==> config.mk <==
export PLATFORM = ihp-sg13g2
export DESIGN_NAME = fp_add_sub_pipe_flat
export DESIGN_NICKNAME = d
export VERILOG_FILES = /design/src/rtl/fp_add_sub_pipe_if.sv /design/src/rtl/fp_add_sub_pipe.sv /design/src/flat_wrapper.sv
export SDC_FILE = /design/constraint.sdc
export NUM_CORES = 1
export LEC_CHECK = 0
export BUFFER_PORTS_ARGS = -buffer_cell sg13g2_buf_2
export CORE_ASPECT_RATIO = 1.5
export CORE_MARGIN = 18
export CORE_UTILIZATION = 33
export CTS_CLUSTER_SIZE = 6
export DETAILED_ROUTE_END_ITERATION = 8
export GPL_ROUTABILITY_DRIVEN = 0
export PLACE_DENSITY = 0.53
export SYNTH_ARGS = -nofsm -noshare
export SYNTH_HDL_FRONTEND = slang
export SYNTH_SLANG_ARGS = --single-unit
==> constraint.sdc <==
create_clock -name clk -period 9 [get_ports clk]
set_clock_uncertainty 0.2 [all_clocks]
set_input_delay 0.45 -clock clk [delete_from_list [all_inputs] [get_ports clk]]
set_output_delay 0.45 -clock clk [all_outputs]
set_load 0.05 [all_outputs]
==> src/rtl/fp_add_sub_pipe_if.sv <==
// Handshake/data bundle for fp_add_sub_pipe: operand request side and
// result side with exception flags.
interface fp_add_sub_pipe_if #(
  parameter int EXP_W = 8,
  parameter int MAN_W = 23
);
  localparam int W = 1 + EXP_W + MAN_W;

  logic         valid_in;
  logic         in_ready;
  logic [W-1:0] dina;
  logic [W-1:0] dinb;
  logic         op;
  logic [W-1:0] result;
  logic         valid_out;
  logic         out_ready;
  logic         flag_invalid;
  logic         flag_overflow;
  logic         flag_underflow;
  logic         flag_inexact;

  modport master (
    output valid_in, dina, dinb, op, out_ready,
    input  in_ready, result, valid_out,
           flag_invalid, flag_overflow, flag_underflow, flag_inexact
  );

  modport slave (
    input  valid_in, dina, dinb, op, out_ready,
    output in_ready, result, valid_out,
           flag_invalid, flag_overflow, flag_underflow, flag_inexact
  );
endinterface

==> src/rtl/fp_add_sub_pipe.sv <==
// Four-stage pipelined IEEE-754-style add/sub, RNE rounding, global stall.
// Define FPADD_SUBNORMAL_EN for gradual underflow; otherwise flush-to-zero.
module fp_add_sub_pipe #(
  parameter int EXP_W = 8,
  parameter int MAN_W = 23
) (
  input logic              clk,
  input logic              rst,
  fp_add_sub_pipe_if.slave bus
);
  localparam int          W     = 1 + EXP_W + MAN_W;
  localparam int          XW    = MAN_W + 4;
  localparam int          SW    = MAN_W + 5;
  localparam int          LZW   = $clog2(SW + 1);
  localparam int unsigned SHMAX = MAN_W + 3;
  localparam int          EMAX  = (1 << EXP_W) - 1;
  localparam logic [W-1:0] QNAN = {1'b0, {EXP_W{1'b1}}, 1'b1, {(MAN_W-1){1'b0}}};

  typedef struct packed {
    logic             nan;
    logic             inf;
    logic [EXP_W-1:0] e;
    logic [MAN_W:0]   m;
  } dec_t;

  typedef struct packed {
    logic             sx;
    logic             sy;
    logic [EXP_W-1:0] ex;
    logic [MAN_W:0]   mx;
    logic [MAN_W:0]   my;
    logic [EXP_W-1:0] diff;
    logic             spec;
    logic             inv;
    logic [W-1:0]     spec_res;
  } s1_t;

  typedef struct packed {
    logic             sx;
    logic             zsign;
    logic             eff_sub;
    logic [EXP_W-1:0] ex;
    logic [XW-1:0]    x_ext;
    logic [XW-1:0]    y_al;
    logic             spec;
    logic             inv;
    logic [W-1:0]     spec_res;
  } s2_t;

  typedef struct packed {
    logic             sx;
    logic             zsign;
    logic [EXP_W-1:0] ex;
    logic [SW-1:0]    sum;
    logic [LZW-1:0]   lz;
    logic             spec;
    logic             inv;
    logic [W-1:0]     spec_res;
  } s3_t;

  typedef struct packed {
    logic         valid;
    logic [W-1:0] result;
    logic         inv;
    logic         ovf;
    logic         unf;
    logic         inx;
  } out_t;

  // Zero and subnormal fields share effective exponent 1 so alignment needs no special case.
  function automatic dec_t decode(input logic [W-1:0] v);
    dec_t             d;
    logic [EXP_W-1:0] e;
    logic [MAN_W-1:0] f;
    e     = v[W-2 -: EXP_W];
    f     = v[MAN_W-1:0];
    d.nan = (&e) && (|f);
    d.inf = (&e) && !(|f);
    if (e == '0) begin
      d.e = EXP_W'(1);
`ifdef FPADD_SUBNORMAL_EN
      d.m = {1'b0, f};
`else
      d.m = '0;
`endif
    end else begin
      d.e = e;
      d.m = {1'b1, f};
    end
    return d;
  endfunction

  logic        adv;
  logic [3:1]  v_d, v_q;
  s1_t         s1_d, s1_q;
  s2_t         s2_d, s2_q;
  s3_t         s3_d, s3_q;
  out_t        out_d, out_q;

  dec_t        da, db;
  logic        sa, sb, swap;
  logic [XW-1:0] y_ext;
  logic        sticky;
  int unsigned sh;
  int          e, ls;
  logic [XW-1:0]    m;
  logic [MAN_W+1:0] rm;
  logic        rup, inexact;

  always_comb adv = !out_q.valid || bus.out_ready;
  always_comb v_d = {v_q[2:1], bus.valid_in};

  // S1: unpack, classify, order by magnitude.
  always_comb begin
    da   = decode(bus.dina);
    db   = decode(bus.dinb);
    sa   = bus.dina[W-1];
    sb   = bus.dinb[W-1] ^ bus.op;
    swap = {db.e, db.m} > {da.e, da.m};
    s1_d = '0;
    s1_d.sx   = swap ? sb : sa;
    s1_d.sy   = swap ? sa : sb;
    s1_d.ex   = swap ? db.e : da.e;
    s1_d.mx   = swap ? db.m : da.m;
    s1_d.my   = swap ? da.m : db.m;
    s1_d.diff = (swap ? db.e : da.e) - (swap ? da.e : db.e);
    if (da.nan || db.nan) begin
      s1_d.spec     = 1'b1;
      s1_d.spec_res = QNAN;
    end else if (da.inf && db.inf && (sa != sb)) begin
      s1_d.spec     = 1'b1;
      s1_d.inv      = 1'b1;
      s1_d.spec_res = QNAN;
    end else if (da.inf) begin
      s1_d.spec     = 1'b1;
      s1_d.spec_res = {sa, {EXP_W{1'b1}}, {MAN_W{1'b0}}};
    end else if (db.inf) begin
      s1_d.spec     = 1'b1;
      s1_d.spec_res = {sb, {EXP_W{1'b1}}, {MAN_W{1'b0}}};
    end
  end

  // S2: align smaller operand; everything shifted below bit 0 folds into sticky.
  always_comb begin
    sh     = (32'(s1_q.diff) > SHMAX) ? SHMAX : 32'(s1_q.diff);
    y_ext  = {s1_q.my, 3'b000};
    sticky = 1'b0;
    for (int unsigned i = 0; i < XW; i++) begin
      if (i < sh && y_ext[i]) sticky = 1'b1;
    end
    s2_d          = '0;
    s2_d.sx       = s1_q.sx;
    s2_d.zsign    = s1_q.sx & s1_q.sy;
    s2_d.eff_sub  = s1_q.sx ^ s1_q.sy;
    s2_d.ex       = s1_q.ex;
    s2_d.x_ext    = {s1_q.mx, 3'b000};
    s2_d.y_al     = y_ext >> sh;
    s2_d.y_al[0]  = s2_d.y_al[0] | sticky;
    s2_d.spec     = s1_q.spec;
    s2_d.inv      = s1_q.inv;
    s2_d.spec_res = s1_q.spec_res;
  end

  // S3: significand add/sub and leading-zero count.
  always_comb begin
    s3_d          = '0;
    s3_d.sx       = s2_q.sx;
    s3_d.zsign    = s2_q.zsign;
    s3_d.ex       = s2_q.ex;
    s3_d.spec     = s2_q.spec;
    s3_d.inv      = s2_q.inv;
    s3_d.spec_res = s2_q.spec_res;
    if (s2_q.eff_sub) s3_d.sum = {1'b0, s2_q.x_ext} - {1'b0, s2_q.y_al};
    else              s3_d.sum = {1'b0, s2_q.x_ext} + {1'b0, s2_q.y_al};
    s3_d.lz = LZW'(SW);
    for (int unsigned i = 0; i < SW; i++) begin
      if (s3_d.sum[i]) s3_d.lz = LZW'(SW - 1 - i);
    end
  end

  // S4: normalise, round-to-nearest-even, exceptions, repack.
  always_comb begin
    out_d = '0;
    ls    = 0;
    if (s3_q.sum[SW-1]) begin
      m = {s3_q.sum[SW-1:2], |s3_q.sum[1:0]};
      e = int'(s3_q.ex) + 1;
    end else begin
      ls = int'(s3_q.lz) - 1;
`ifdef FPADD_SUBNORMAL_EN
      // Stop at exponent 1 so tiny results come out as subnormals.
      if (ls > int'(s3_q.ex) - 1) ls = int'(s3_q.ex) - 1;
`endif
      m = XW'(s3_q.sum << ls);
      e = int'(s3_q.ex) - ls;
    end
    inexact = |m[2:0];
    rup     = m[2] & (m[1] | m[0] | m[3]);
    rm      = {1'b0, m[XW-1:3]} + {{(MAN_W+1){1'b0}}, rup};
    if (rm[MAN_W+1]) begin
      rm = rm >> 1;
      e  = e + 1;
    end
    out_d.valid = v_q[3];
    if (v_q[3]) begin
      if (s3_q.spec) begin
        out_d.result = s3_q.spec_res;
        out_d.inv    = s3_q.inv;
      end else if (s3_q.sum == '0) begin
        out_d.result = {s3_q.zsign, {(W-1){1'b0}}};
      end else if (e >= EMAX) begin
        out_d.result = {s3_q.sx, {EXP_W{1'b1}}, {MAN_W{1'b0}}};
        out_d.ovf    = 1'b1;
        out_d.inx    = 1'b1;
`ifndef FPADD_SUBNORMAL_EN
      end else if (e < 1) begin
        out_d.result = {s3_q.sx, {(W-1){1'b0}}};
        out_d.unf    = 1'b1;
        out_d.inx    = 1'b1;
`endif
      end else begin
        out_d.result = {s3_q.sx, rm[MAN_W] ? EXP_W'(e) : {EXP_W{1'b0}}, rm[MAN_W-1:0]};
        out_d.inx    = inexact;
`ifdef FPADD_SUBNORMAL_EN
        out_d.unf    = !rm[MAN_W] && inexact;
`endif
      end
    end
  end

  always_ff @(posedge clk) begin
    if (rst) begin
      v_q   <= '0;
      s1_q  <= '0;
      s2_q  <= '0;
      s3_q  <= '0;
      out_q <= '0;
    end else if (adv) begin
      v_q   <= v_d;
      s1_q  <= s1_d;
      s2_q  <= s2_d;
      s3_q  <= s3_d;
      out_q <= out_d;
    end
  end

  assign bus.in_ready       = adv;
  assign bus.valid_out      = out_q.valid;
  assign bus.result         = out_q.result;
  assign bus.flag_invalid   = out_q.inv;
  assign bus.flag_overflow  = out_q.ovf;
  assign bus.flag_underflow = out_q.unf;
  assign bus.flag_inexact   = out_q.inx;
endmodule

==> src/flat_wrapper.sv <==
// flat-port wrapper written by rule: the top's interface ports become plain ports
module fp_add_sub_pipe_flat 
#(
  parameter int EXP_W = 8,
  parameter int MAN_W = 23
)
  (clk, rst, bus_valid_in, bus_dina, bus_dinb, bus_op, bus_out_ready, bus_in_ready, bus_result, bus_valid_out, bus_flag_invalid, bus_flag_overflow, bus_flag_underflow, bus_flag_inexact);
  fp_add_sub_pipe_if #(.EXP_W(EXP_W), .MAN_W(MAN_W)) bus_i ();
  input logic clk;
  input logic rst;
  input wire logic [$bits(bus_i.valid_in)-1:0] bus_valid_in;
  input wire logic [$bits(bus_i.dina)-1:0] bus_dina;
  input wire logic [$bits(bus_i.dinb)-1:0] bus_dinb;
  input wire logic [$bits(bus_i.op)-1:0] bus_op;
  input wire logic [$bits(bus_i.out_ready)-1:0] bus_out_ready;
  output wire logic [$bits(bus_i.in_ready)-1:0] bus_in_ready;
  output wire logic [$bits(bus_i.result)-1:0] bus_result;
  output wire logic [$bits(bus_i.valid_out)-1:0] bus_valid_out;
  output wire logic [$bits(bus_i.flag_invalid)-1:0] bus_flag_invalid;
  output wire logic [$bits(bus_i.flag_overflow)-1:0] bus_flag_overflow;
  output wire logic [$bits(bus_i.flag_underflow)-1:0] bus_flag_underflow;
  output wire logic [$bits(bus_i.flag_inexact)-1:0] bus_flag_inexact;
  assign bus_i.valid_in = bus_valid_in;
  assign bus_i.dina = bus_dina;
  assign bus_i.dinb = bus_dinb;
  assign bus_i.op = bus_op;
  assign bus_i.out_ready = bus_out_ready;
  assign bus_in_ready = bus_i.in_ready;
  assign bus_result = bus_i.result;
  assign bus_valid_out = bus_i.valid_out;
  assign bus_flag_invalid = bus_i.flag_invalid;
  assign bus_flag_overflow = bus_i.flag_overflow;
  assign bus_flag_underflow = bus_i.flag_underflow;
  assign bus_flag_inexact = bus_i.flag_inexact;
  fp_add_sub_pipe #(.EXP_W(EXP_W), .MAN_W(MAN_W)) u_core (.clk(clk), .rst(rst), .bus(bus_i));
endmodule
Yosys cells after proc, flatten, opt, wreduce, memory -nomap -nowiden

Cells that the tools add are included.

Add/subtract/negate cells: 8
Magnitude comparators: 28
Equal/unequal tests: 1
Shift operators: 2
Multiplexer cells: 90
Bitwise operators: 7
Reductions and logical operators: 44

Operators with widths:

| cell                    | count |
|---|---|
| $lt A5 B32 Y1 const A   | 11 |
| $mux W32                | 10 |
| $lt A4 B32 Y1 const A   | 8 |
| $lt A3 B32 Y1 const A   | 4 |
| $mux W5                 | 16 |
| $mux W24                | 3 |
| $mux W31                | 2 |
| $reduce_or A23 Y1       | 2 |
| $mux W1                 | 38 |
| $mux W36                | 1 |
| $add A32 B2 Y32 const B | 1 |
| $ge A32 B9 Y1 const B   | 1 |
| $gt A32 B32 Y1          | 1 |
| $lt A2 B32 Y1 const A   | 1 |
| $lt A32 B2 Y1 const B   | 1 |
| $mux W4                 | 8 |
| $mux W8                 | 4 |
| $shl A28 B32 Y27        | 1 |
| $shr A27 B32 Y27        | 1 |
| $sub A9 B32 Y32         | 1 |
| $logic_and A1 B1 Y1     | 30 |
| $add A27 B27 Y28        | 1 |
| $logic_not A28 Y1       | 1 |
| $mux W28                | 1 |
| other kinds (18)        | 32 |

Register bits after elaboration: 313
Output and inout port bits: 38
Word-level logic and storage cells: 213

Depth between registers and ports, before layout

Gate-level depths: netlist (run 1).

Depth in word-level cells: 30
Depth in mapped cells: 24

Least setup slack after synthesis (run 1)

No wires, ideal clock.

Path kind: input -> register
From: input bus_dina[23]
To: register u_core.s1_q[41] (netlist name)
Setup time: 0.125 ns
Arrival time: 2.738 ns
Required time: 8.675 ns
Path slack: 5.936 ns
Stages on the path: 20
Path through: buf_1 > or4_1 > buf_1 > buf_2 > o21ai_1 > buf_1 > nand2b_1 > nand4_1 > or4_1 > nor4_1 > a221oi_1 > a22oi_1 > buf_2 > mux2_1 > buf_1 > or3_1 > a21o_1 > nor3_1 > or3_1 > a21oi_1

Cells in the longest elaborated chain, start to end: 5
Elaborated cells on any way between the ends: 6

RTL lines:

| item                 | line                   | RTL |
|---|---|---|
| from (decl)          | flat_wrapper.sv:12     | `input wire logic [$bits(bus_i.dina)-1:0] bus_dina;` |
| $logic_not A8 Y1     | fp_add_sub_pipe.sv:79  | `if (e == '0) begin` |
| $mux W32 *           | fp_add_sub_pipe.sv:79  |  |
| $gt A32 B32 Y1       | fp_add_sub_pipe.sv:119 | `swap = {db.e, db.m} > {da.e, da.m};` |
| $mux W8              | fp_add_sub_pipe.sv:126 | `s1_d.diff = (swap ? db.e : da.e) - (swap ? da.e : db.e);` |
| $sub A8 B8 Y8 *      | fp_add_sub_pipe.sv:126 |  |
| to (signal assigned) | fp_add_sub_pipe.sv:234 | `s1_q <= '0;` |
| to (signal assigned) | fp_add_sub_pipe.sv:240 | `s1_q <= s1_d;` |
| to (decl)            | fp_add_sub_pipe.sv:95  | `s1_t s1_d, s1_q;` |

Mark *: on every way between the ends. The rest lies on a longest branch, timed or not.
A chain may end at the register's enable or synchronous reset.

Final worst setup path (run 1)

From: register u_core.s3_q[34] (netlist name)
To: register u_core.out_q (netlist bit u_core.bus.result[9])

Cells in the longest elaborated chain, start to end: 14
Elaborated cells on any way between the ends: 19

RTL lines:

| item                                                                    | line                   | RTL |
|---|---|---|
| from (decl)                                                             | fp_add_sub_pipe.sv:97  | `s3_t s3_d, s3_q;` |
| from (signal assigned)                                                  | fp_add_sub_pipe.sv:236 | `s3_q <= '0;` |
| from (signal assigned)                                                  | fp_add_sub_pipe.sv:242 | `s3_q <= s3_d;` |
| $sub A5 B1 Y6 *                                                         | fp_add_sub_pipe.sv:189 | `ls = int'(s3_q.lz) - 1;` |
| parallel branches: the longest is 9 deep, another holds $sub A9 B32 Y32 | --                     |  |
| $mux W31 *                                                              | fp_add_sub_pipe.sv:211 | `end else if (e >= EMAX) begin` |
| $mux W32 *                                                              | fp_add_sub_pipe.sv:209 | `end else if (s3_q.sum == '0) begin` |
| $mux W32 *                                                              | fp_add_sub_pipe.sv:206 | `if (s3_q.spec) begin` |
| $mux W36 *                                                              | fp_add_sub_pipe.sv:205 | `if (v_q[3]) begin` |
| to (signal assigned)                                                    | fp_add_sub_pipe.sv:243 | `out_q <= out_d;` |
| to (decl)                                                               | fp_add_sub_pipe.sv:98  | `out_t out_d, out_q;` |

Mark *: on every way between the ends.

==> summary.md, run 1 <==
| Metric | Value |
|---|---|
| Sinks on Clock Net | `223` |
| CTS buffer count | `47` |
| Crit Path Max Fanout | `8` |
| Most common cell after layout, fill and taps aside | `nand2_1` |
| Post-synth top area cell | `dfrbpq_1` |
| Commonest non-fill, non-tap cells in the layout | `nand2_1 (321), nor2_1 (296), a21oi_1 (291), dfrbpq_1 (223), tiehi (223)` |
| Clock Pin Slew Worst Setup and Hold Paths | `0.02 ns` |
| GR Util All Layers | `0.0845` |
| Hold_ws | `0.0765 ns` |
| CP required | `8.94 ns` |
| Antenna Nets Post-Route | `0` |
| Share of layout cells above drive strength 1 | `0.0592` |
| Largest net degree at the start of global routing | `9` |
| Die width | `302 um` |
| Via density | `roughly 6.6` |
| Worst hold path type | `register to register` |
| Hold depth | `2` |
| Drt first-iter violations | `~1.5k` |
| WL per Instance | `slightly below 30 um` |
| Prevailing post-synth register cell | `dfrbpq_1` |
| RSZ-0062 raised after global routing | `no` |
| # diodes | `0` |
| Setup Buffers After CTS | `0` |
| Final WL | `87300 um` |
| # setup viols final | `0` |
| Slew headroom | `0.793` |
| Maximum vdd drop | `~4000 uV` |
| Multi-input gate area | `0.0210 mm^2` |
| Leak Pwr | `around 4300 nW` |
| Top cell type's share of synthesized area | `0.312` |
| Most common cell on crit path | `buf_1` |
| Vias in the first global route | `roughly 19k` |
| Initial Util | `0.332` |
| Worst Setup Path Type | `register to register` |
| CTS tree | `done` |
| Cells along the critical path | `buf_1 > buf_1 > a21oi_1 > buf_1 > buf_1 > buf_1 > buf_1 > a22oi_1 > mux4_1 > a21o_1 > or3_1 > a21oi_1 > nand4_1 > nor4_2 > buf_1 > a22oi_1 > a22oi_1 > and2_1 > nand3_1 > buf_1 > buf_1 > buf_1 > o21ai_1` |
| Clk root buf | `buf_16` |
| I/O pin total | `about 110` |
| CP max-delay cell | `nor4_2` |
| Startpoint types | `register` |
| Fin Setup TNS | `0 ns` |
| Max Root-Sink Buffers | `3` |
| Outcome | `finished clean` |
| Final hold violations | `0` |
| GRT overflow | `0` |
| Hpwl dp | `about 72000 um` |
| Cell family with most CP delay | `buffers and inverters` |
| Max Cap Violations | `0` |
| Initial antenna violation count | `0` |
| Cell Rows | `105` |
| TAP cells | `0` |
| Final WS setup | `between 4 and 5 ns` |
| Synth cell types | `37` |
| H-tree Lvls | `3` |
| Avg Cell Area, Syn | `13.0 um^2` |
| Arr. time, crit path | `approximately 4.7 ns` |
| Final Max Tran Viols | `0` |
| Hold Startpoint | `u_core.bus.result[12]$_SDFFE_PP0P_` |
| Fin area | `a little under 0.04 mm^2` |
| Residual DRC count | `0` |
| Final Critical Period | `~4.8 ns` |
| Top cells by area, synth | `dfrbpq_1 (31%), mux2_1 (8.4%), a21oi_1 (7.5%), nand2_1 (6.7%), nor2_1 (6.1%)` |
| Placed Area | `between 0.03 and 0.04 mm^2` |
| Post-CTS Resized | `0` |
| Nature of the critical path endpoint | `register` |
| CP peak stage delay | `about 0.45 ns` |
| Die H | `~430 um` |
| IO buf count | `approximately 110` |
| Die Area | `0.131 mm^2` |
| Layout net count | `approximately 3k` |
| Length in cells of the worst reg-to-reg path | `23` |
| Critical Path Source | `u_core.s3_q[34]$_SDFFE_PP0P_` |
| Final period util | `0.533` |
| Worst-skew pair later-pin latency | `about 0.27 ns` |
| Reg2reg start | `u_core.s3_q[34]$_SDFFE_PP0P_` |
| Pwr dens | `around 100 mW/mm^2` |
| Synth-to-Final Area Change | `10.7%` |
| Pre-CTS WS | `approximately 4.3 ns` |
| Filler cell count | `6992` |
| FF+latch count, synth | `223` |
| First-pass GRT wire length | `between 100000 and 150000 um` |
| Drt pass-1 iters | `5` |
| Register area | `roughly 0.011 mm^2` |
| Mapped Area | `0.0350 mm^2` |
| Hold_buf cts | `0` |
| Slew @ Worst Pin | `a little over 0.5 ns` |
| Max-fanout violation count | `0` |
| Syn Inst Count | `2692` |
| Synthesis warning total | `1` |
| FMAX | `~210 MHz` |
| Sequential element share of the synthesized area | `0.312` |
| Core area | `between 0.1 and 0.15 mm^2` |
| Bufs and invs on worst path | `10` |
| WP depth | `23` |
| Via count | `just under 20k` |
[registers in the layout (all words and copies together), names as in the netlist]
signal,flops
u_core.s1_q,70
u_core.s2_q,66
u_core.s3_q,47
u_core.bus.result,32
u_core.v_q,3
u_core.bus.flag_inexact,1
u_core.bus.flag_invalid,1
u_core.bus.flag_overflow,1
u_core.bus.flag_underflow,1
u_core.bus.valid_out,1
[cell type report]
cell class	count	area share
Multi-Input combinational cell	2059	0.541
Timing Repair Buffer	327	0.0663
Sequential cell	223	0.282
Tie cell	223	0.0418
Clock buffer	49	0.0574
Inverter	74	0.0105
Clock inverter	2	0.000422
[report_power, final]
part	total (W)	switching [W]	internal (W)
logic	0.00132	0.000764	0.000553
registers	0.00152	0.0000735	0.00144
clock network	0.00115	0.000350	0.000791
total	0.00398	0.00119	0.00279
[stage by stage]
step                      total power, W  std cells  utilization
after global routing             0.00416       2957        0.367
after CTS                        0.00398       2957        0.367
after detailed placement         0.00283       2906        0.346
final                            0.00398       2957        0.367
after global placement           0.00281       2906        0.346
after floorplan                  0.00256       2914            -
[cell usage after synthesis, drive strengths merged (44+ instances only)]
| cell | n |
|---|---|
| o21ai | 221 |
| inv | 74 |
| nand2 | 327 |
| nor2b | 54 |
| buf | 335 |
| mux2 | 162 |
| a21oi | 296 |
| nor3 | 67 |
| a221oi | 44 |
| dfrbpq | 223 |
| nor2 | 296 |
| nand3 | 51 |
| nand2b | 75 |
| and2 | 59 |
| xnor2 | 63 |
| a22oi | 110 |
[path summary, 6_finish.rpt]
path | endpoint | slack [ns]
setup / recovery | u_core.bus.result[9]$_SDFFE_PP0P_ | 4.21
setup reg to reg | u_core.bus.result[9]$_SDFFE_PP0P_ | 4.21
hold / removal | u_core.bus.result[12]$_SDFFE_PP0P_ | 0.08
hold reg to reg | u_core.bus.result[12]$_SDFFE_PP0P_ | 0.08
[layer usage]
layer / vias to the layer above / track usage / routed length, um
Metal5: - / 0 / 54
Metal4: 16 / 0.0104 / 8420
Metal3: 859 / 0.111 / 31900
Metal2: 9000 / 0.228 / 46900
Metal1: 9727 / - / -
[worst register-to-register path, stage delays in order, from the launching register on]
cell and delay, ns:
dfrbpq_1 0.24, buf_1 0.16, buf_1 0.16, a21oi_1 0.29, buf_1 0.21, buf_1 0.15
buf_1 0.15, buf_1 0.19, a22oi_1 0.16, mux4_1 0.23, a21o_1 0.13, or3_1 0.15
a21oi_1 0.14, nand4_1 0.33, nor4_2 0.45, buf_1 0.23, a22oi_1 0.09, a22oi_1 0.10
and2_1 0.12, nand3_1 0.16, buf_1 0.20, buf_1 0.19, buf_1 0.15, o21ai_1 0.10
[kinds of logic (layout without fill, tap and decap cells)]
family	after synthesis	in the layout	share of synthesized area
AOI/OAI and AO/OA	714	714	0.203
xor gates and xnor gates	96	96	0.0398
buffers and inverters	409	452	0.0884
DFF	223	223	0.312
muxes	173	173	0.0960
other	1	223	0.000208
and+or+nand+nor	1076	1076	0.260
No activity file was read; power rests on OpenSTA's default activity.
==> run 2, diff against run 1 <==
==> constraint.sdc (replaced) <==
create_clock -name clk -period 4.7 [get_ports clk]
set_clock_uncertainty 0.2 [all_clocks]
set_input_delay 0.235 -clock clk [delete_from_list [all_inputs] [get_ports clk]]
set_output_delay 0.235 -clock clk [all_outputs]
set_load 0.05 [all_outputs]
==> run 2 against run 1 <==
- clock power up 90%
- final cell count up 0.37%
- wire length up 0.17%
- register-to-register slack worse by 3.5 ns
- via count up 0.96%
- first-iteration DRC count up 16%
- sequential power up 91%
- total power up 92%
- final area up 0.26%
- count of clock-buffer cells in the layout unchanged
- sequential share of layout area down 0.074 points
- die area unchanged
- critical path type unchanged
==> summary.md, run 2 (same netlist as run 1, synthesis figures left out) <==
| Metric | Value |
|---|---|
| Outcome | `finished clean (unchanged)` |
| Logic pwr share | `0.334 (was 0.331)` |
| Top Registers | `u_core.s1_q (70), u_core.s2_q (66), u_core.s3_q (47) (unchanged)` |
| IO buf count | `106 (unchanged)` |
| Vias in the first global route | `18.7k (about the same)` |
| Maximum vdd drop | `5070 uV (was 3890 uV)` |
| Drt first-iter violations | `1726 (was 1485)` |
| Crit Path Max Fanout | `8 (unchanged)` |
| Final WL | `87400 um (was 87300 um)` |
| Fin Setup TNS | `0 ns (unchanged)` |
| Fin area | `0.0388 mm^2 (was 0.0387 mm^2)` |
| Sinks on Clock Net | `223 (unchanged)` |
| TAP cells | `0 (unchanged)` |
| Clk root buf | `buf_16 (unchanged)` |
| Worst r2r dst | `u_core.bus.result[26]$_SDFFE_PP0P_ (was u_core.bus.result[9]$_SDFFE_PP0P_)` |
| CP required | `4.65 ns (was 8.94 ns)` |
| Flop pwr share | `0.379 (was 0.381)` |
| Pwr dens | `197 mW/mm^2 (was 103 mW/mm^2)` |
| Initial Util | `0.332 (unchanged)` |
| CTS buffer count | `47 (unchanged)` |
| Antenna Nets Post-Route | `0 (unchanged)` |
| Synth-to-Final Area Change | `10.9% (was 10.7%)` |
| Length in cells of the worst reg-to-reg path | `19 (was 23)` |
| Hold_ws | `0.0790 ns (was 0.0765 ns)` |
| Max-fanout violation count | `0 (unchanged)` |
| Residual DRC count | `0 (unchanged)` |
| Slew @ Worst Pin | `0.553 ns (was 0.519 ns)` |
| Max Root-Sink Buffers | `3 (unchanged)` |
| WL per Instance | `29.4 um (was 29.5 um)` |
| Hold Startpoint | `u_core.bus.result[19]$_SDFFE_PP0P_ (was u_core.bus.result[12]$_SDFFE_PP0P_)` |
| Via density | `6.67 (was 6.63)` |
| Flop2flop setup slack | `0.66 ns (was 4.21 ns)` |
| Switching part of the total power | `0.299 (about the same)` |
| Slew headroom | `0.779 (was 0.793)` |
| Final period util | `0.859 (was 0.533)` |
| Design Power | `0.00763 W (was 0.00398 W)` |
| Startpoint types | `register (unchanged)` |
| Arr. time, crit path | `3.99 ns (was 4.73 ns)` |
| Critical Path End | `u_core.bus.result[26]$_SDFFE_PP0P_ (was u_core.bus.result[9]$_SDFFE_PP0P_)` |
| H-tree Lvls | `3 (unchanged)` |
| # setup viols final | `0 (unchanged)` |
| Final Critical Period | `4.04 ns (was 4.79 ns)` |
| Die width | `302 um (unchanged)` |
| RSZ-0062 raised after global routing | `no (unchanged)` |
| Via count | `19.8k (was 19.6k)` |
| I/O pin total | `107 (unchanged)` |
| Most flops, register | `u_core.s1_q (unchanged)` |
| Final hold violations | `0 (unchanged)` |
| Critical Path Source | `u_core.s3_q[35]$_SDFFE_PP0P_ (was u_core.s3_q[34]$_SDFFE_PP0P_)` |
| Final WS setup | `0.662 ns (was 4.21 ns)` |
| GR Util All Layers | `0.0844 (was 0.0845)` |
| Max FFs per register | `70 (unchanged)` |
| Die H | `435 um (unchanged)` |
| Most common cell after layout, fill and taps aside | `nand2_1 (unchanged)` |
| Worst-skew pair later-pin latency | `0.27 ns (about the same)` |
| Largest net degree at the start of global routing | `9 (unchanged)` |
| Initial antenna violation count | `0 (unchanged)` |
| Nature of the critical path endpoint | `register (unchanged)` |
| Cell Rows | `105 (unchanged)` |
| Share of layout cells above drive strength 1 | `0.0613 (was 0.0592)` |
| CTS tree | `done (unchanged)` |
| Layout net count | `3035 (was 3024)` |
| Core area | `0.105 mm^2 (unchanged)` |
| Max Cap Violations | `0 (unchanged)` |
| First-pass GRT wire length | `131000 um (about the same)` |
| # diodes | `0 (unchanged)` |
| Leak Pwr | `4290 nW (was 4300 nW)` |
| Pre-CTS WS | `0.450 ns (was 4.29 ns)` |
| Post-CTS Resized | `0 (unchanged)` |
| Placed Area | `0.0365 mm^2 (about the same)` |
| Final Max Tran Viols | `0 (unchanged)` |
| Clock Power Share | `0.286 (was 0.288)` |
| Drt pass-1 iters | `5 (unchanged)` |
| Worst Setup Path Type | `register to register (unchanged)` |
| Sw Pwr | `0.00228 W (was 0.00119 W)` |
| GRT overflow | `0 (unchanged)` |
| Die Area | `0.131 mm^2 (unchanged)` |
| Internal Power | `0.00535 W (was 0.00279 W)` |
| Worst hold path type | `register to register (unchanged)` |
| Hpwl dp | `72300 um (about the same)` |
| FMAX | `248 MHz (was 209 MHz)` |
| Clock Pin Slew Worst Setup and Hold Paths | `0.02 ns (about the same)` |
| Filler cell count | `6994 (was 6992)` |
| Reg2reg start | `u_core.s3_q[35]$_SDFFE_PP0P_ (was u_core.s3_q[34]$_SDFFE_PP0P_)` |
| Commonest non-fill, non-tap cells in the layout | `nand2_1 (321), nor2_1 (296), a21oi_1 (291), buf_1 (224) (was nand2_1 (321), nor2_1 (296), a21oi_1 (291), dfrbpq_1 (223), tiehi (223))` |
run 2: worst max-delay path, stage by stage, from the launching register on:
cell,delay (ns)
dfrbpq_1,0.23
buf_1,0.15
inv_1,0.13
a21oi_1,0.27
buf_1,0.22
buf_1,0.20
a22oi_1,0.17
mux4_1,0.24
a21o_1,0.14
or3_1,0.15
a21oi_1,0.13
nand4_1,0.32
nor4_2,0.15
buf_2,0.15
buf_1,0.10
nand4_1,0.22
a221oi_1,0.33
and3_2,0.27
nand2_2,0.06
a21oi_2,0.07
run 2: final cells by class:
cell class	count	area (um^2)	share of cell area
clock buffer	49	2220	0.0573
sequential	223	10900	0.281
multi-input combinational	2059	21000	0.540
inverter	74	405	0.0104
timing repair buffer	338	2670	0.0687
tie	223	1620	0.0417
clock inverter	2	16.3	0.000421
run 2: how the worst min path moves through the flow:
stage	to	cells past startpoint	slack (ns)
floorplan	u_core.s3_q[76]$_SDFFE_PP0P_	2	0.07
global placement	u_core.s3_q[36]$_SDFFE_PP0P_	2	0.07
detailed placement	u_core.bus.result[20]$_SDFFE_PP0P_	2	0.08
CTS	u_core.s1_q[99]$_SDFFE_PP0P_	4	0.03
global route	u_core.s3_q[71]$_SDFFE_PP0P_	3	0.05
finish	u_core.bus.result[19]$_SDFFE_PP0P_	2	0.08
run 2: power groups by stage:
stage	clock network (W)	logic (W)	registers, W
5_1_grt	0.00230	0.00277	0.00291
6_report	0.00219	0.00255	0.00290
3_3_place_gp	0	0.00248	0.00291
4_1_cts	0.00222	0.00252	0.00290
2_1_floorplan	0	0.00209	0.00281
3_5_place_dp	0	0.00251	0.00292
run 2: through the flow:
stage,utilization,cells
floorplan,-,2914
global placement,0.347,2913
detailed placement,0.347,2913
CTS,0.368,2965
global route,0.368,2968
finish,0.368,2968
run 2: timing repair:
item,in CTS,in global routing
hold endpoints to repair,1,0
setup endpoints to repair,0,2
hold buffers,1,0
setup buffers,0,3
run 2: layer usage:
metal	wire, um	vias up	global-route usage
Metal1	-	9760	-
Metal2	47100	9073	0.227
Metal3	31900	941	0.109
Metal4	8310	16	0.0136
Metal5	62	-	0
==> run 3, diff against run 2 <==
--- a/config.mk
+++ b/config.mk
@@ -6,13 +6,15 @@
 export NUM_CORES = 1
 export LEC_CHECK = 0
 export BUFFER_PORTS_ARGS = -buffer_cell sg13g2_buf_2
+export CELL_PAD_IN_SITES_DETAIL_PLACEMENT = 1
+export CELL_PAD_IN_SITES_GLOBAL_PLACEMENT = 1
 export CORE_ASPECT_RATIO = 1.5
 export CORE_MARGIN = 18
 export CORE_UTILIZATION = 33
 export CTS_CLUSTER_SIZE = 6
 export DETAILED_ROUTE_END_ITERATION = 8
 export GPL_ROUTABILITY_DRIVEN = 0
-export PLACE_DENSITY = 0.53
+export PLACE_DENSITY = 0.64
 export SYNTH_ARGS = -nofsm -noshare
 export SYNTH_HDL_FRONTEND = slang
 export SYNTH_SLANG_ARGS = --single-unit
==> run 3 against run 2 <==
- final cell count grew 0.13%
- via count rose by 1.2%
- clock power barely moved
- wire length grew 7.5%
- combinational power up 2%
- count of clock-buffer cells in the layout unchanged
- critical path depth shrank 2
- worst hold slack lost 0.00057 ns
- global-route usage up 0.71 points
- sequential power hardly changed
- utilization is essentially flat
- critical path type unchanged
- largest cell class unchanged
==> summary.md, run 3 (same netlist as run 1, synthesis figures left out) <==
| Metric | Value |
|---|---|
| Worst hold path type | `register to register (unchanged)` |
| # setup viols final | `0 (unchanged)` |
| Final WL | `94000 um (was 87400 um)` |
| Clk root buf | `buf_16 (unchanged)` |
| Filler cell count | `7832 (was 6994)` |
| Design Power | `0.00770 W (was 0.00763 W)` |
| Drt first-iter violations | `1470 (was 1726)` |
| Drt pass-1 iters | `4 (was 5)` |
| Crit Path Max Fanout | `8 (unchanged)` |
| Die Area | `0.131 mm^2 (unchanged)` |
| Final period util | `0.878 (was 0.859)` |
| Most common cell on crit path | `a22oi_1 (was buf_1)` |
| Via density | `6.74 (was 6.67)` |
| Share of layout cells above drive strength 1 | `0.0602 (was 0.0613)` |
| Startpoint types | `register (unchanged)` |
| Slew @ Worst Pin | `0.541 ns (was 0.553 ns)` |
| # diodes | `0 (unchanged)` |
| WL per Instance | `31.6 um (was 29.4 um)` |
| GR Util All Layers | `0.0915 (was 0.0844)` |
| Cells along the critical path | `buf_1 > a21oi_1 > a22oi_1 > nor4_1 > o21ai_1 > nor4_2 > and2_1 > nand4_1 > nor4_2 > buf_2 > buf_1 > a22oi_1 > a22oi_1 > and2_1 > nand3_1 > buf_2 > o21ai_1 (was buf_1 > inv_1 > a21oi_1 > buf_1 > buf_1 > a22oi_1 > mux4_1 > a21o_1 > or3_1 > a21oi_1 > nand4_1 > nor4_2 > buf_2 > buf_1 > nand4_1 > a221oi_1 > and3_2 > nand2_2 > a21oi_2)` |
| Core area | `0.105 mm^2 (unchanged)` |
| Hold Startpoint | `u_core.bus.result[15]$_SDFFE_PP0P_ (was u_core.bus.result[19]$_SDFFE_PP0P_)` |
| RSZ-0062 raised after global routing | `no (unchanged)` |
| Length in cells of the worst reg-to-reg path | `17 (was 19)` |
| FMAX | `242 MHz (was 248 MHz)` |
| Uppermost routed layer | `Metal5 (unchanged)` |
| Layout net count | `3039 (was 3035)` |
| Final hold violations | `0 (unchanged)` |
| Worst r2r dst | `u_core.bus.result[4]$_SDFFE_PP0P_ (was u_core.bus.result[26]$_SDFFE_PP0P_)` |
| Critical Path Source | `u_core.s3_q[34]$_SDFFE_PP0P_ (was u_core.s3_q[35]$_SDFFE_PP0P_)` |
| Initial Util | `0.332 (unchanged)` |
| Reg2reg start | `u_core.s3_q[34]$_SDFFE_PP0P_ (was u_core.s3_q[35]$_SDFFE_PP0P_)` |
| Placed Area | `0.0366 mm^2 (was 0.0365 mm^2)` |
| I/O pin total | `107 (unchanged)` |
| Slew headroom | `0.784 (was 0.779)` |
| CP peak stage delay | `0.40 ns (was 0.33 ns)` |
| Max FFs per register | `70 (unchanged)` |
| Max-fanout violation count | `0 (unchanged)` |
| CTS buffer count | `47 (unchanged)` |
| Most flops, register | `u_core.s1_q (unchanged)` |
| Sinks on Clock Net | `223 (unchanged)` |
| Flop2flop setup slack | `0.57 ns (was 0.66 ns)` |
| Max Root-Sink Buffers | `3 (unchanged)` |
| Fin Setup TNS | `0 ns (unchanged)` |
| Fin area | `0.0389 mm^2 (was 0.0388 mm^2)` |
| WP depth | `17 (was 19)` |
| Via count | `20.0k (was 19.8k)` |
| Final Critical Period | `4.13 ns (was 4.04 ns)` |
| Pwr dens | `198 mW/mm^2 (was 197 mW/mm^2)` |
| Bufs and invs on worst path | `4 (was 6)` |
| Cell Rows | `105 (unchanged)` |
| Max Cap Violations | `0 (unchanged)` |
| Nature of the critical path endpoint | `register (unchanged)` |
| Metal3 WL post-DR | `32900 um (was 31900 um)` |
| Arr. time, crit path | `4.06 ns (was 3.99 ns)` |
| Outcome | `finished clean (unchanged)` |
| Leak Pwr | `4040 nW (was 4290 nW)` |
| Most common cell after layout, fill and taps aside | `nand2_1 (unchanged)` |
| First-pass GRT wire length | `142000 um (was 131000 um)` |
| H-tree Lvls | `3 (unchanged)` |
| Vias in the first global route | `19.7k (was 18.7k)` |
| Cell family with most CP delay | `simple AND/OR/NAND/NOR gates (unchanged)` |
| Clock Pin Slew Worst Setup and Hold Paths | `0.02 ns (about the same)` |
| DRT Metal2 WL | `53600 um (was 47100 um)` |
| Initial antenna violation count | `0 (unchanged)` |
| CP max-delay cell | `a21oi_1 (was a221oi_1)` |
| Fin util | `0.369 (was 0.368)` |
| Post-route insts no fill | `2972 (was 2968)` |
| Post-CTS Resized | `0 (unchanged)` |
| Synth-to-Final Area Change | `11.1% (was 10.9%)` |
| IO buf count | `106 (unchanged)` |
| Commonest non-fill, non-tap cells in the layout | `nand2_1 (321), nor2_1 (296), a21oi_1 (291), buf_1 (230) (was nand2_1 (321), nor2_1 (296), a21oi_1 (291), buf_1 (224))` |
| Final Max Tran Viols | `0 (unchanged)` |
| Die width | `302 um (unchanged)` |
| Worst Setup Path Type | `register to register (unchanged)` |
| Antenna Nets Post-Route | `0 (unchanged)` |
| TAP cells | `0 (unchanged)` |
| GRT overflow | `0 (unchanged)` |
| Hpwl dp | `77900 um (was 72300 um)` |
| Die H | `435 um (unchanged)` |
| CP required | `4.63 ns (was 4.65 ns)` |
| Maximum vdd drop | `3940 uV (was 5070 uV)` |
| Residual DRC count | `0 (unchanged)` |
| Largest net degree at the start of global routing | `9 (unchanged)` |
| Routed wl Metal4 | `7490 um (was 8310 um)` |
| Critical Path End | `u_core.bus.result[4]$_SDFFE_PP0P_ (was u_core.bus.result[26]$_SDFFE_PP0P_)` |
| CTS tree | `done (unchanged)` |
| Top Registers | `u_core.s1_q (70), u_core.s2_q (66), u_core.s3_q (47) (unchanged)` |
| Worst-skew pair later-pin latency | `0.27 ns (about the same)` |
| Placed cells | `2915 (was 2913)` |
==> run 3: where the power goes <==
group | switching (W) | internal, W
Combinational | 0.00152 | 0.00108
Clock | 0.000675 | 0.00152
Sequential | 0.000146 | 0.00276
==> run 3: what timing repair did <==
| item | CTS | global route |
|---|---|---|
| endpoints found under the hold margin | 4 | 0 |
| hold buffers | 2 | 0 |
| setup endpoints to repair | 0 | 15 |
| setup buffers | 0 | 4 |
==> run 3: metrics by stage <==
step           hold WS (ns)  setup slack, ns
6_report             0.0785            0.574
2_1_floorplan        0.0728             1.71
3_5_place_dp         0.0769            0.386
3_3_place_gp         0.0710            0.534
5_1_grt              0.0698            0.209
4_1_cts              0.0518            0.377
==> run 3: worst min-delay path by stage <==
stage,endpoint,slack [ns],cells after the start
after floorplan,u_core.s3_q[76]$_SDFFE_PP0P_,0.07,2
after global placement,u_core.bus.result[13]$_SDFFE_PP0P_,0.07,2
after detailed placement,u_core.bus.result[16]$_SDFFE_PP0P_,0.08,2
after CTS,u_core.s1_q[97]$_SDFFE_PP0P_,0.05,3
after global routing,u_core.s1_q[97]$_SDFFE_PP0P_,0.07,3
final,u_core.bus.result[15]$_SDFFE_PP0P_,0.08,2
==> run 3: area by class of cell <==
class / instances / area (um^2) / area share
sequential: 223 / 10900 / 0.281
clock buffer: 49 / 2220 / 0.0572
timing repair buffer: 342 / 2710 / 0.0699
inverter: 74 / 405 / 0.0104
multi-input combinational: 2059 / 21000 / 0.539
clock inverter: 2 / 16.3 / 0.000420
tie: 223 / 1620 / 0.0417
==> run 3: routing by layer <==
metal,global-route usage,up-vias
Metal5,0,-
Metal4,0.0104,14
Metal3,0.112,802
Metal2,0.258,9462
Metal1,-,9759
==> run 3: worst reg2reg max path, delay by kind of cell (launching register included) <==
| family | cells | stage delay, ns |
|---|---|---|
| compound gates | 6 | 1.25 |
| buf+inv | 4 | 0.68 |
| flops | 1 | 0.24 |
| simple gates | 7 | 1.63 |
